`src/rtl/fifo_wr_arb.sv`:
```
`default_nettype none
// ============================================================================
// Module   : fifo_wr_arb
// Function : Two-requester round-robin write arbiter in front of a FIFO.
//            Bounded bursts per owner, occupancy-aware write issue and a
//            single registered write strobe toward the FIFO.
// Revision : 1.0 - initial release
// ============================================================================
module fifo_wr_arb #(
    parameter int DATA_WIDTH = 32,
    parameter int DEPTH      = 8,
    parameter int MAX_BURST  = 4
) (
    input  logic                  clk,
    input  logic                  reset,
    input  logic                  req0,
    input  logic [DATA_WIDTH-1:0] din0,
    input  logic                  req1,
    input  logic [DATA_WIDTH-1:0] din1,
    output logic                  gnt0,
    output logic                  gnt1,
    input  logic [3:0]            fifo_data_count,
    output logic                  fifo_wr_en,
    output logic [DATA_WIDTH-1:0] fifo_din,
    output logic [1:0]            owner
);

    localparam logic [1:0] c_IDLE       = 2'b00;
    localparam logic [1:0] c_OWN0       = 2'b01;
    localparam logic [1:0] c_OWN1       = 2'b10;
    localparam logic [4:0] c_DEPTH      = 5'(DEPTH);
    localparam logic [3:0] c_BURST_LAST = 4'(MAX_BURST - 1);

    logic [1:0]            r_state;
    logic [1:0]            w_state_nxt;
    logic [3:0]            r_burst_cnt;
    logic [3:0]            w_burst_nxt;
    logic                  r_last_owner;
    logic                  w_last_nxt;
    logic                  r_fifo_wr_en;
    logic [DATA_WIDTH-1:0] r_fifo_din;
    logic [4:0]            w_occupancy;
    logic                  w_can_accept;
    logic                  w_gnt0;
    logic                  w_gnt1;

    // A write already in flight is counted as occupied; reads are not credited early
    assign w_occupancy  = {1'b0, fifo_data_count} + {4'd0, r_fifo_wr_en};
    assign w_can_accept = (w_occupancy < c_DEPTH);

    // Arbiter state, burst counter and round-robin history
    always_ff @(posedge clk) begin
        if (reset) begin
            r_state      <= c_IDLE;
            r_burst_cnt  <= 4'd0;
            r_last_owner <= 1'b1;
        end else begin
            r_state      <= w_state_nxt;
            r_burst_cnt  <= w_burst_nxt;
            r_last_owner <= w_last_nxt;
        end
    end

    // Next-state: ownership changes on request drop or on burst limit with contention
    always_comb begin
        w_state_nxt = r_state;
        w_burst_nxt = r_burst_cnt;
        w_last_nxt  = r_last_owner;
        case (r_state)
            c_IDLE: begin
                if (req0 && req1) begin
                    w_state_nxt = r_last_owner ? c_OWN0 : c_OWN1;
                end else if (req0) begin
                    w_state_nxt = c_OWN0;
                end else if (req1) begin
                    w_state_nxt = c_OWN1;
                end
            end
            c_OWN0: begin
                if (!req0) begin
                    w_state_nxt = req1 ? c_OWN1 : c_IDLE;
                    w_last_nxt  = 1'b0;
                    w_burst_nxt = 4'd0;
                end else if (w_gnt0) begin
                    if (r_burst_cnt == c_BURST_LAST) begin
                        w_burst_nxt = 4'd0;
                        if (req1) begin
                            w_state_nxt = c_OWN1;
                            w_last_nxt  = 1'b0;
                        end
                    end else begin
                        w_burst_nxt = r_burst_cnt + 4'd1;
                    end
                end
            end
            c_OWN1: begin
                if (!req1) begin
                    w_state_nxt = req0 ? c_OWN0 : c_IDLE;
                    w_last_nxt  = 1'b1;
                    w_burst_nxt = 4'd0;
                end else if (w_gnt1) begin
                    if (r_burst_cnt == c_BURST_LAST) begin
                        w_burst_nxt = 4'd0;
                        if (req0) begin
                            w_state_nxt = c_OWN0;
                            w_last_nxt  = 1'b1;
                        end
                    end else begin
                        w_burst_nxt = r_burst_cnt + 4'd1;
                    end
                end
            end
            default: begin
                w_state_nxt = c_IDLE;
                w_burst_nxt = 4'd0;
            end
        endcase
    end

    // Grants: only the current owner, only while the FIFO has room for another word
    always_comb begin
        w_gnt0 = 1'b0;
        w_gnt1 = 1'b0;
        if (w_can_accept) begin
            w_gnt0 = (r_state == c_OWN0) && req0;
            w_gnt1 = (r_state == c_OWN1) && req1;
        end
    end

    // Register the accepted word toward the FIFO; data holds when idle
    always_ff @(posedge clk) begin
        if (reset) begin
            r_fifo_wr_en <= 1'b0;
            r_fifo_din   <= '0;
        end else if (w_gnt0) begin
            r_fifo_wr_en <= 1'b1;
            r_fifo_din   <= din0;
        end else if (w_gnt1) begin
            r_fifo_wr_en <= 1'b1;
            r_fifo_din   <= din1;
        end else begin
            r_fifo_wr_en <= 1'b0;
        end
    end

    assign gnt0       = w_gnt0;
    assign gnt1       = w_gnt1;
    assign fifo_wr_en = r_fifo_wr_en;
    assign fifo_din   = r_fifo_din;
    assign owner      = r_state;

endmodule
`default_nettype wire
```
`config.mk`:
```
export PLATFORM = asap7
export DESIGN_NAME = fifo_wr_arb
export DESIGN_NICKNAME = d
export VERILOG_FILES = /design/src/rtl/fifo_wr_arb.sv
export SDC_FILE = /design/constraint.sdc
export NUM_CORES = 1
export LEC_CHECK = 0
export ABC_CLOCK_PERIOD_IN_PS = 1110
export BUFFER_PORTS_ARGS = -buffer_cell BUFx4_ASAP7_75t_R
export CAP_MARGIN = 20
export CORE_MARGIN = 0.75
export CORE_UTILIZATION = 54
export CORNER = WC
export CTS_CLUSTER_DIAMETER = 5
export DETAILED_ROUTE_END_ITERATION = 8
export GPL_ROUTABILITY_DRIVEN = 0
export PLACE_DENSITY = 0.95
export SLEW_MARGIN = 20
export SYNTH_ARGS = -nofsm -noshare
export SYNTH_HDL_FRONTEND = slang
export SYNTH_SLANG_ARGS = --single-unit
```
`constraint.sdc`:
```
# times in ps, capacitances in fF
create_clock -name clk -period 1110 [get_ports clk]
set_input_delay 111 -clock clk [delete_from_list [all_inputs] [get_ports clk]]
set_output_delay 111 -clock clk [all_outputs]
set_load 5 [all_outputs]
```
Word level (Yosys, flattened, before mapping)
Index checks and enable logic that the tools add are counted.
{ "classes": {"shifts": 0, "multipliers": 0, "n_div": 0, "n_mux": 35, "reduce_logical": 9, "eq_ne": 9, "bitwise_logic": 1, "n_addsub": 2, "magnitude_cmp": 1} }
{ "ops": {"columns": ["operator", "count"], "rows": [
  ["$mux W32", 2],
  ["$mux W2", 12],
  ["$mux W4", 5],
  ["$ne A3 B3 Y1 const B", 6],
  ["$mux W1", 13],
  ["$pmux W4 S3", 1],
  ["$reduce_and A7 Y1", 1],
  ["$pmux W2 S3", 1],
  ["$add A4 B1 Y5", 1],
  ["$lt A5 B4 Y1 const B", 1],
  ["$reduce_and A5 Y1", 1],
  ["$add A4 B1 Y4 const B", 1],
  ["$eq A4 B2 Y1 const B", 1],
  ["$reduce_bool A2 Y1", 2],
  ["$logic_and A1 B1 Y1", 3],
  ["$reduce_and A3 Y1", 1],
  ["$eq A2 B1 Y1 const B", 1],
  ["$eq A2 B2 Y1 const B", 1],
  ["$logic_not A2 Y1", 1],
  ["$pmux W1 S2", 1],
  ["$not A1 Y1", 1]
]} }
{ "totals": {"latch_bits": 0, "mem_bits_rw": 0, "memories": 0, "romBits": 0, "elab_cells": 62, "reg_bits": 40} }

Longest topological paths before layout
Gate-level depths: netlist of the first run.
{ "depth": {"ltp_word": 6, "mapped_depth": 8, "depth_no_buf": 5} }

Worst setup path before layout of the first run
No wires, ideal clock.
{ "synth_timing": {"path_kind": "reg2reg", "start": "register r_state[0], in the netlist owner[0]", "end": "register r_fifo_din[10], in the netlist fifo_din[10]", "setup_time_ps": 27.3, "t_arrival_ps": 392.5, "setup_slack_ps": 690.2, "path_stages_with_launch": 9, "cell_sequence": "DFFHQNx1 > BUFx3 > INVx2 > AND3x1 > AND2x2 > BUFx3 > OA22x2 > OA211x2 > BUFx3"} }
{ "synth_via": {"elab_chain_len": 4} }
{ "synth_lines": {"columns": ["element", "line_no", "rtl"], "rows": [
  ["start, declared", "34", "logic [1:0] r_state;"],
  ["start signal, assigned", "54", "r_state <= c_IDLE;"],
  ["start signal, assigned", "58", "r_state <= w_state_nxt;"],
  ["$eq A2 B1 Y1 *", "125", "w_gnt0 = (r_state == c_OWN0) && req0;"],
  ["$logic_and A1 B1 Y1 *", "125", null],
  ["$mux W1 *", "124", "if (w_can_accept) begin"],
  ["net gnt0", "20", "output logic gnt0,"],
  ["$mux W32 / $reduce_bool A2 Y1 (equally long branches)", null, null],
  ["end signal, assigned", "137", "r_fifo_din <= din0;"],
  ["end signal, assigned", "140", "r_fifo_din <= din1;"],
  ["end, declared", "41", "logic [DATA_WIDTH-1:0] r_fifo_din;"]
]} }
The timed path passes the listed nets; every way through them passes the cells marked *.
A chain may end at the register's enable or synchronous reset.

Final worst setup path of the first run
{ "layout_timing": {"start": "register r_state[0], in the netlist owner[0]", "end": "output gnt0"} }
{ "layout_via": {"elab_chain_len": 3} }
{ "layout_lines": {"columns": ["element", "line_no"], "rows": [
  ["$eq A2 B1 Y1", "125"],
  ["$logic_and A1 B1 Y1", "125"],
  ["$mux W1", "124"],
  ["end, declared", "20"]
]} }
Every way passes these cells.

==> results.json, run 1 <==
{
  "path_clk_slew_ps": 55,
  "portBuffers": 108,
  "layout-drive-gt1-share_pct": 59.0,
  "cts_buffers": 5,
  "grt_max_degree": 41,
  "setup_violations": 0,
  "required_ps": 999,
  "die_w_um": 9.56,
  "grt_pass1_vias": 2680,
  "final.setup.tns_ps": 0,
  "filler_cell_count": 329,
  "dieArea_um2": 91.5,
  "critPathLaunchType": "register",
  "core_um2": 63.0,
  "htree_levels": 2,
  "slew_viol_final": 0,
  "relSlewSlack_pct": 41.9,
  "fin_cells": 407,
  "place_inst": 397,
  "power_density_nw_per_um2": 2010,
  "antenna_cells": 0,
  "postSynthAreaPerCell_um2": 0.124,
  "io_pins": 109,
  "clk_latency_ps": 80,
  "antenna_left": 0,
  "cts_tree": "done",
  "rsz0062_at_grt": "false",
  "grt_pass1_wl_um": 1120,
  "final_common_cell": "BUFx4",
  "drt_iter0_drc": 60,
  "rows": 29,
  "cts-root-buf": "BUFx2",
  "layout_common_cells": "108 x BUFx4, 43 x INVx1, 40 x DFFHQNx1",
  "worstPathMaxFanout": 33,
  "dr.pass1.iters": 4,
  "ys_warn_count": 1,
  "hp-class": "input pin to register",
  "dr_total_vias": 2612,
  "arrival_ps": 499,
  "cp-end-kind": "primary output",
  "worst_hold_slack_ps": 52.1,
  "leakage_uw": 0.632,
  "start_util_pct": 55.8,
  "hold_viol_final": 0,
  "grt_usage_pct": 9.49,
  "fin_util_pct": 70.0,
  "synth_fp_nets": 355,
  "crit_chain": "INVx2 -> AND3x1 -> AND2x2 -> BUFx4",
  "finalCriticalPeriod_ps": 610,
  "die_y_um": 9.56,
  "slowest_delay_ps": 131,
  "mappedNetlistArea_um2": 35.1,
  "maxCapViolations": 0,
  "avgViaCountPerCell": 6.42,
  "tightest_slew_ps": 186,
  "regArea_um2": 11.7,
  "drc_errors": 0,
  "synthCells": 283,
  "cts.sinks": 40,
  "clock.fmax_mhz": 1640,
  "postCtsSetupRepairBufs": 0,
  "timing.final.crit_share_pct": 55.0,
  "drt_wl_total_um": 700,
  "cts.repair.resized": 0,
  "seq_area_frac_synth_pct": 33.2,
  "fin_worst_skew_ps": 8.10,
  "worstSetupPathType": "register to primary output",
  "outcome": "finished clean",
  "total_power_uw": 88.6,
  "overflow": 0,
  "multi_input_area_um2": 16.5,
  "wl_per_cell_um": 1.72,
  "area_growth_pct": 25.5,
  "layout.nets": 420,
  "hold_buffers": 0,
  "ys_types": 29,
  "ir_drop_v": 0.000727,
  "ctsLongestPathBuffers": 2,
  "hpwlAfterDp_um": 511,
  "cp_slowest_cell": "DFFHQNx1",
  "synth_seq_cells": 40
}
## metrics by stage
step / cell area (um2) / setup WS, ps
floorplan: 35.1 / 690
detailed placement: 43.0 / 432
CTS: 43.7 / 441
global route: 44.1 / 477
finish: 44.1 / 500
global placement: 43.0 / 447
## synth_stat cells (all sizes together)
cell type  count  area, um2
OA22          33       4.81
OR5            1      0.117
AO21           7      0.627
DFFHQN        40       11.7
XNOR2          1      0.160
OR2            1     0.0875
INV           46       2.07
AOI211         1      0.175
AOI221         1      0.204
NAND2         35       3.06
BUF           53       4.90
OA211         35       4.08
OA21           4      0.408
AND3           4      0.350
OA31           1      0.219
OR4            4      0.408
AOI21          2      0.233
OR3            4      0.365
AND2           5      0.437
NOR2           2      0.175
AO31           2      0.467
AND4           1      0.102
## cells by family (layout without fill, tap and decap cells)
| family | after synthesis | count (layout) | synth area share, % |
|---|---|---|---|
| AND/OR/NAND/NOR | 57 | 57 | 14.5 |
| buffers and inverters | 99 | 165 | 19.8 |
| flip-flops | 40 | 40 | 33.2 |
| AO/OA/AOI/OAI | 86 | 86 | 32.0 |
| XOR/XNOR | 1 | 1 | 0.457 |
## critical path: cells and delay by family, from the launching register on
family | cells | cell delay (ps)
DFF | 1 | 131
and+or+nand+nor | 2 | 166
buffers and inverters | 2 | 119
## layer usage
metal  track usage, %  vias to the layer above  routed length, um
M7                  0                        -                  0
M6                  0                        0                  0
M1                  -                     1060                  -
M3               19.2                      158                333
M4               4.60                       56                 77
M5               3.32                        0                 35
M2               19.1                     1338                254
## sequential cells by signal, summed over array words and instances, names as in the netlist
name and cells:
fifo_din 32, fifo_wr_en 1, owner 2, r_burst_cnt 4, r_last_owner 1
## final timing paths
kind | from | to | slack, ps | cells after the start
setup / recovery | owner[0] | gnt0 | 500 | 4
hold / removal | reset | owner[1] | 52 | 2
setup reg to reg | owner[1] | fifo_din[10] | 512 | 6
hold reg to reg | r_burst_cnt[0] | r_burst_cnt[0] | 92 | 1
## layout make-up
type / count / area share (%)
inverters: 46 / 4.73
clock inverters: 1 / 0.165
well taps: 58 / 3.84
repair buffers: 111 / 26.0
multi-input cells: 144 / 37.4
clock buffers: 7 / 1.46
flip-flops and latches: 40 / 26.5
## power breakdown
part           internal [uW]  switching [uW]  leakage (uW)  total [uW]
Sequential              37.6            2.22         0.105        39.9
Combinational           16.6            13.3         0.516        30.4
Clock                   7.56            10.7        0.0110        18.3
(Power assumes the default switching activity.)
==> inputs of run 2 (changes only) <==
Settings changed: ABC_CLOCK_PERIOD_IN_PS 1110 to 565, CORE_UTILIZATION 54 to 50, PLACE_DENSITY 0.95 to 0.94.
Clock period 1110 ps to 565 ps, I/O delays scaled along.
==> results.json, run 2 (synthesis results as in run 1) <==
{
  "outcome": "finished clean",
  "final.setup.tns_ps": 0,
  "layout-drive-gt1-share_pct": 59.0,
  "worst_hold_slack_ps": 20.7,
  "grt_max_degree": 34,
  "clk_latency_ps": 79,
  "critPathLaunchType": "register",
  "worstPathMaxFanout": 33,
  "slew_viol_final": 0,
  "largest_reg_flops": 32,
  "use_m3_pct": 18.2,
  "die_w_um": 9.88,
  "relSlewSlack_pct": 41.1,
  "grt_pass1_wl_um": 1160,
  "drc_errors": 0,
  "drt_wl_total_um": 708,
  "crit_chain": "INVx2 -> AND3x1 -> AND2x4 -> BUFx4",
  "fin_worst_skew_ps": 7.01,
  "leakage_uw": 0.636,
  "antenna_left": 0,
  "wl_per_cell_um": 1.72,
  "setup_violations": 0,
  "ctsLongestPathBuffers": 2,
  "cp-end-kind": "primary output",
  "power_density_nw_per_um2": 4050,
  "path_delay_family": "simple AND/OR/NAND/NOR gates",
  "antenna_cells": 0,
  "worstSetupPathType": "register to primary output",
  "core_um2": 67.8,
  "start_util_pct": 51.8,
  "fin_util_pct": 65.5,
  "filler_cell_count": 363,
  "grt_pass1_vias": 2631,
  "cts_tree": "done",
  "cp_slowest_cell": "DFFHQNx1",
  "area_growth_pct": 26.4,
  "ir_drop_v": 0.00131,
  "clock.fmax_mhz": 1960,
  "grt_use_m2_pct": 19.0,
  "grt_usage_pct": 9.03,
  "tightest_slew_ps": 188,
  "portBuffers": 108,
  "cts-root-buf": "BUFx2",
  "hold_viol_final": 0,
  "arrival_ps": 453,
  "cts.sinks": 40,
  "hp-class": "input pin to register",
  "finalCriticalPeriod_ps": 510,
  "dieArea_um2": 97.6,
  "use_m4_pct": 3.43,
  "path_clk_slew_ps": 55,
  "io_pins": 109,
  "overflow": 0,
  "timing.final.crit_share_pct": 90.2,
  "dr.pass1.iters": 2,
  "layout.nets": 422,
  "rsz0062_at_grt": "false",
  "grt_busiest_layer": "M2",
  "final_common_cell": "BUFx4",
  "rows": 30,
  "die_y_um": 9.88,
  "slowest_delay_ps": 132,
  "layout_common_cells": "108 x BUFx4, 44 x INVx1, 40 x DFFHQNx1",
  "maxCapViolations": 0,
  "total_power_uw": 180,
  "hpwlAfterDp_um": 534,
  "critPathBufInv": 2,
  "dr_total_vias": 2621,
  "avgViaCountPerCell": 6.38,
  "cts_buffers": 5,
  "htree_levels": 2,
  "drt_iter0_drc": 67,
  "required_ps": 508
}
==> run 2: final timing paths <==
check	from	endpoint	slack [ps]	cells past startpoint
worst max-delay path	owner[0]	gnt0	55	4
worst min-delay path	reset	owner[1]	21	3
worst max register to register	owner[1]	fifo_din[7]	91	6
worst min register to register	r_burst_cnt[0]	r_burst_cnt[0]	91	1
==> run 2: routing by layer <==
metal	part of all wire, %	routed length [um]
M7	0	0
M6	0	0
M2	37	259
M3	48	340
M4	11	76
M5	4.5	32
==> run 2: cell type report <==
type	instances	area, um2	area share [%]
inverters	46	2.07	4.66
multi-input cells	144	16.5	37.3
repair buffers	113	11.5	25.8
clock buffers	8	0.889	2.00
well taps	60	1.75	3.94
flip-flops and latches	40	11.7	26.3
==> run 2: report_power, final <==
| part | internal, uW | switching, uW |
|---|---|---|
| Combinational | 32.5 | 26.1 |
| Sequential | 73.8 | 4.37 |
| Clock | 21.2 | 21.1 |
| Total | 128 | 51.7 |
==> run 2: timing repair <==
item | CTS | global route
hold endpoints to repair | 2 | 0
endpoints found under the setup margin | 0 | 1
setup buffers | 0 | 0
hold buffers | 1 | 0
gates resized for setup | 0 | 1
==> run 2: tightest hold or removal path: cells and delay by family <==
kind	cells	cell delay (ps)
buffers and inverters	2	57
AO/OA/AOI/OAI	1	15
==> run 2: through the flow <==
stage               area, um2  setup slack [ps]  std cells
finish                   44.4              55.3        411
global route             44.4              36.7        411
CTS                      44.3              10.1        411
detailed placement       43.4              97.9        402
global placement         43.4               110        402
floorplan                35.1               145        283
==> inputs of run 3 (changes only) <==
Settings changed: BUFFER_PORTS_ARGS -buffer_cell BUFx4_ASAP7_75t_R to -buffer_cell BUFx2_ASAP7_75t_R, CORE_UTILIZATION 50 to 39, PLACE_DENSITY 0.94 to 0.79.
==> results.json, run 3 (synthesis results as in run 1) <==
{
  "leakage_uw": 0.514,
  "setup_violations": 0,
  "grt_max_degree": 68,
  "layout_common_cells": "118 x BUFx2, 44 x INVx1, 40 x DFFHQNx1",
  "drc_errors": 0,
  "power_density_nw_per_um2": 3970,
  "io_pins": 109,
  "antenna_cells": 0,
  "filler_cell_count": 449,
  "rsz0062_at_grt": "false",
  "reg2regPathDepth": 6,
  "largest_reg_flops": 32,
  "path_clk_slew_ps": 54,
  "drt_wl_total_um": 666,
  "cp-end-kind": "primary output",
  "grt_pass1_wl_um": 1110,
  "cts_tree": "done",
  "cts_buffers": 5,
  "slew_viol_final": 0,
  "core_um2": 86.8,
  "dr_total_vias": 2578,
  "dp_slack_ps": 91.1,
  "hold_viol_final": 0,
  "hpwlAfterDp_um": 496,
  "hp-class": "input pin to register",
  "htree_levels": 2,
  "cts-root-buf": "BUFx2",
  "outcome": "finished clean",
  "area_growth_pct": 17.0,
  "grt_pass1_vias": 2606,
  "cts.sinks": 40,
  "drt_iter0_drc": 102,
  "avgViaCountPerCell": 6.17,
  "worstSetupPathType": "register to primary output",
  "final_common_cell": "BUFx2",
  "die_y_um": 11.0,
  "finalCriticalPeriod_ps": 503,
  "ctsLongestPathBuffers": 2,
  "grt_usage_pct": 6.71,
  "postCtsSetupRepairBufs": 0,
  "portBuffers": 108,
  "critPathLaunchType": "register",
  "layout-drive-gt1-share_pct": 58.9,
  "required_ps": 508,
  "layout.nets": 421,
  "ir_drop_v": 0.00106,
  "timing.final.crit_share_pct": 89.1,
  "tightest_slew_ps": 227,
  "fin_worst_skew_ps": 7.97,
  "clk_latency_ps": 78,
  "worstPathMaxFanout": 33,
  "routedLengthm2_um": 274,
  "dr_wl_m3_um": 286,
  "dieArea_um2": 121,
  "die_w_um": 11.0,
  "maxCapViolations": 0,
  "rrSetupSlack_ps": 71,
  "clock.fmax_mhz": 1990,
  "final.setup.tns_ps": 0,
  "holdPathStages": 3,
  "rows": 34,
  "arrival_ps": 447,
  "dr.pass1.iters": 3,
  "layout_setup_ws_ps": 61.7,
  "wl_per_cell_um": 1.59,
  "relSlewSlack_pct": 29.0,
  "antenna_left": 0,
  "overflow": 0,
  "dr_wl_m4_um": 73,
  "start_util_pct": 40.5
}
-- run 3: cell count changes in the layout (fill, tap and decap cells not counted) --
cell    change
BUFx2     +110
BUFx3       -1
BUFx6f      -1
BUFx4     -108
BUFx5       +1
BUFx10      -2
-- run 3: final timing paths --
path                                      from              to
worst max-delay path                  owner[0]            gnt0
worst min-delay path                     reset        owner[1]
worst max register to register        owner[1]     fifo_din[7]
worst min register to register  r_burst_cnt[0]  r_burst_cnt[0]
-- run 3: what timing repair did --
action                                 4_1_cts  5_1_grt
endpoints found under the hold margin        1        0
setup endpoints to repair                    0        1
resized for setup                            0        1
hold buffers                                 1        0
-- run 3: critical path, cell delays in order (launching register included) --
cell      delay (ps)
DFFHQNx1         132
INVx2             35
AND3x1            65
AND2x4            69
BUFx2             61
-- run 3: stage by stage --
| stage | hold slack [ps] | area, um2 | total power [uW] | std cells | util (%) |
|---|---|---|---|---|---|
| floorplan | 86.0 | 35.1 | 127 | 283 | - |
| global placement | 90.4 | 40.3 | 133 | 409 | 46.5 |
| detailed placement | 91.2 | 40.3 | 133 | 409 | 46.5 |
| CTS | 22.0 | 41.0 | 164 | 418 | 47.3 |
| global route | 19.8 | 41.1 | 169 | 418 | 47.4 |
| finish | 24.0 | 41.1 | 163 | 418 | 47.4 |
-- run 3: power breakdown --
part | internal, uW | total, uW | switching (uW)
Clock | 12.2 | 32.4 | 20.1
Combinational | 26.2 | 52.3 | 25.8
Sequential | 73.8 | 78.3 | 4.38
Total | 112 | 163 | 50.3
-- run 3: final cells by class --
class	instances	area, um2	area share (%)
inverters	46	2.07	5.04
repair buffers	112	8.21	20.0
flip-flops and latches	40	11.7	28.4
clock buffers	8	0.627	1.53
multi-input cells	144	16.5	40.3
well taps	68	1.98	4.82
-- run 3: metal layers --
metal / GRT usage (%) / vias up / part of all wire [%]
M1: - / 1062 / -
M5: 2.24 / 0 / 4.8
M2: 15.3 / 1293 / 41
M6: 0 / 0 / 0
M4: 3.01 / 50 / 11
M7: 0 / - / 0
M3: 12.4 / 173 / 43
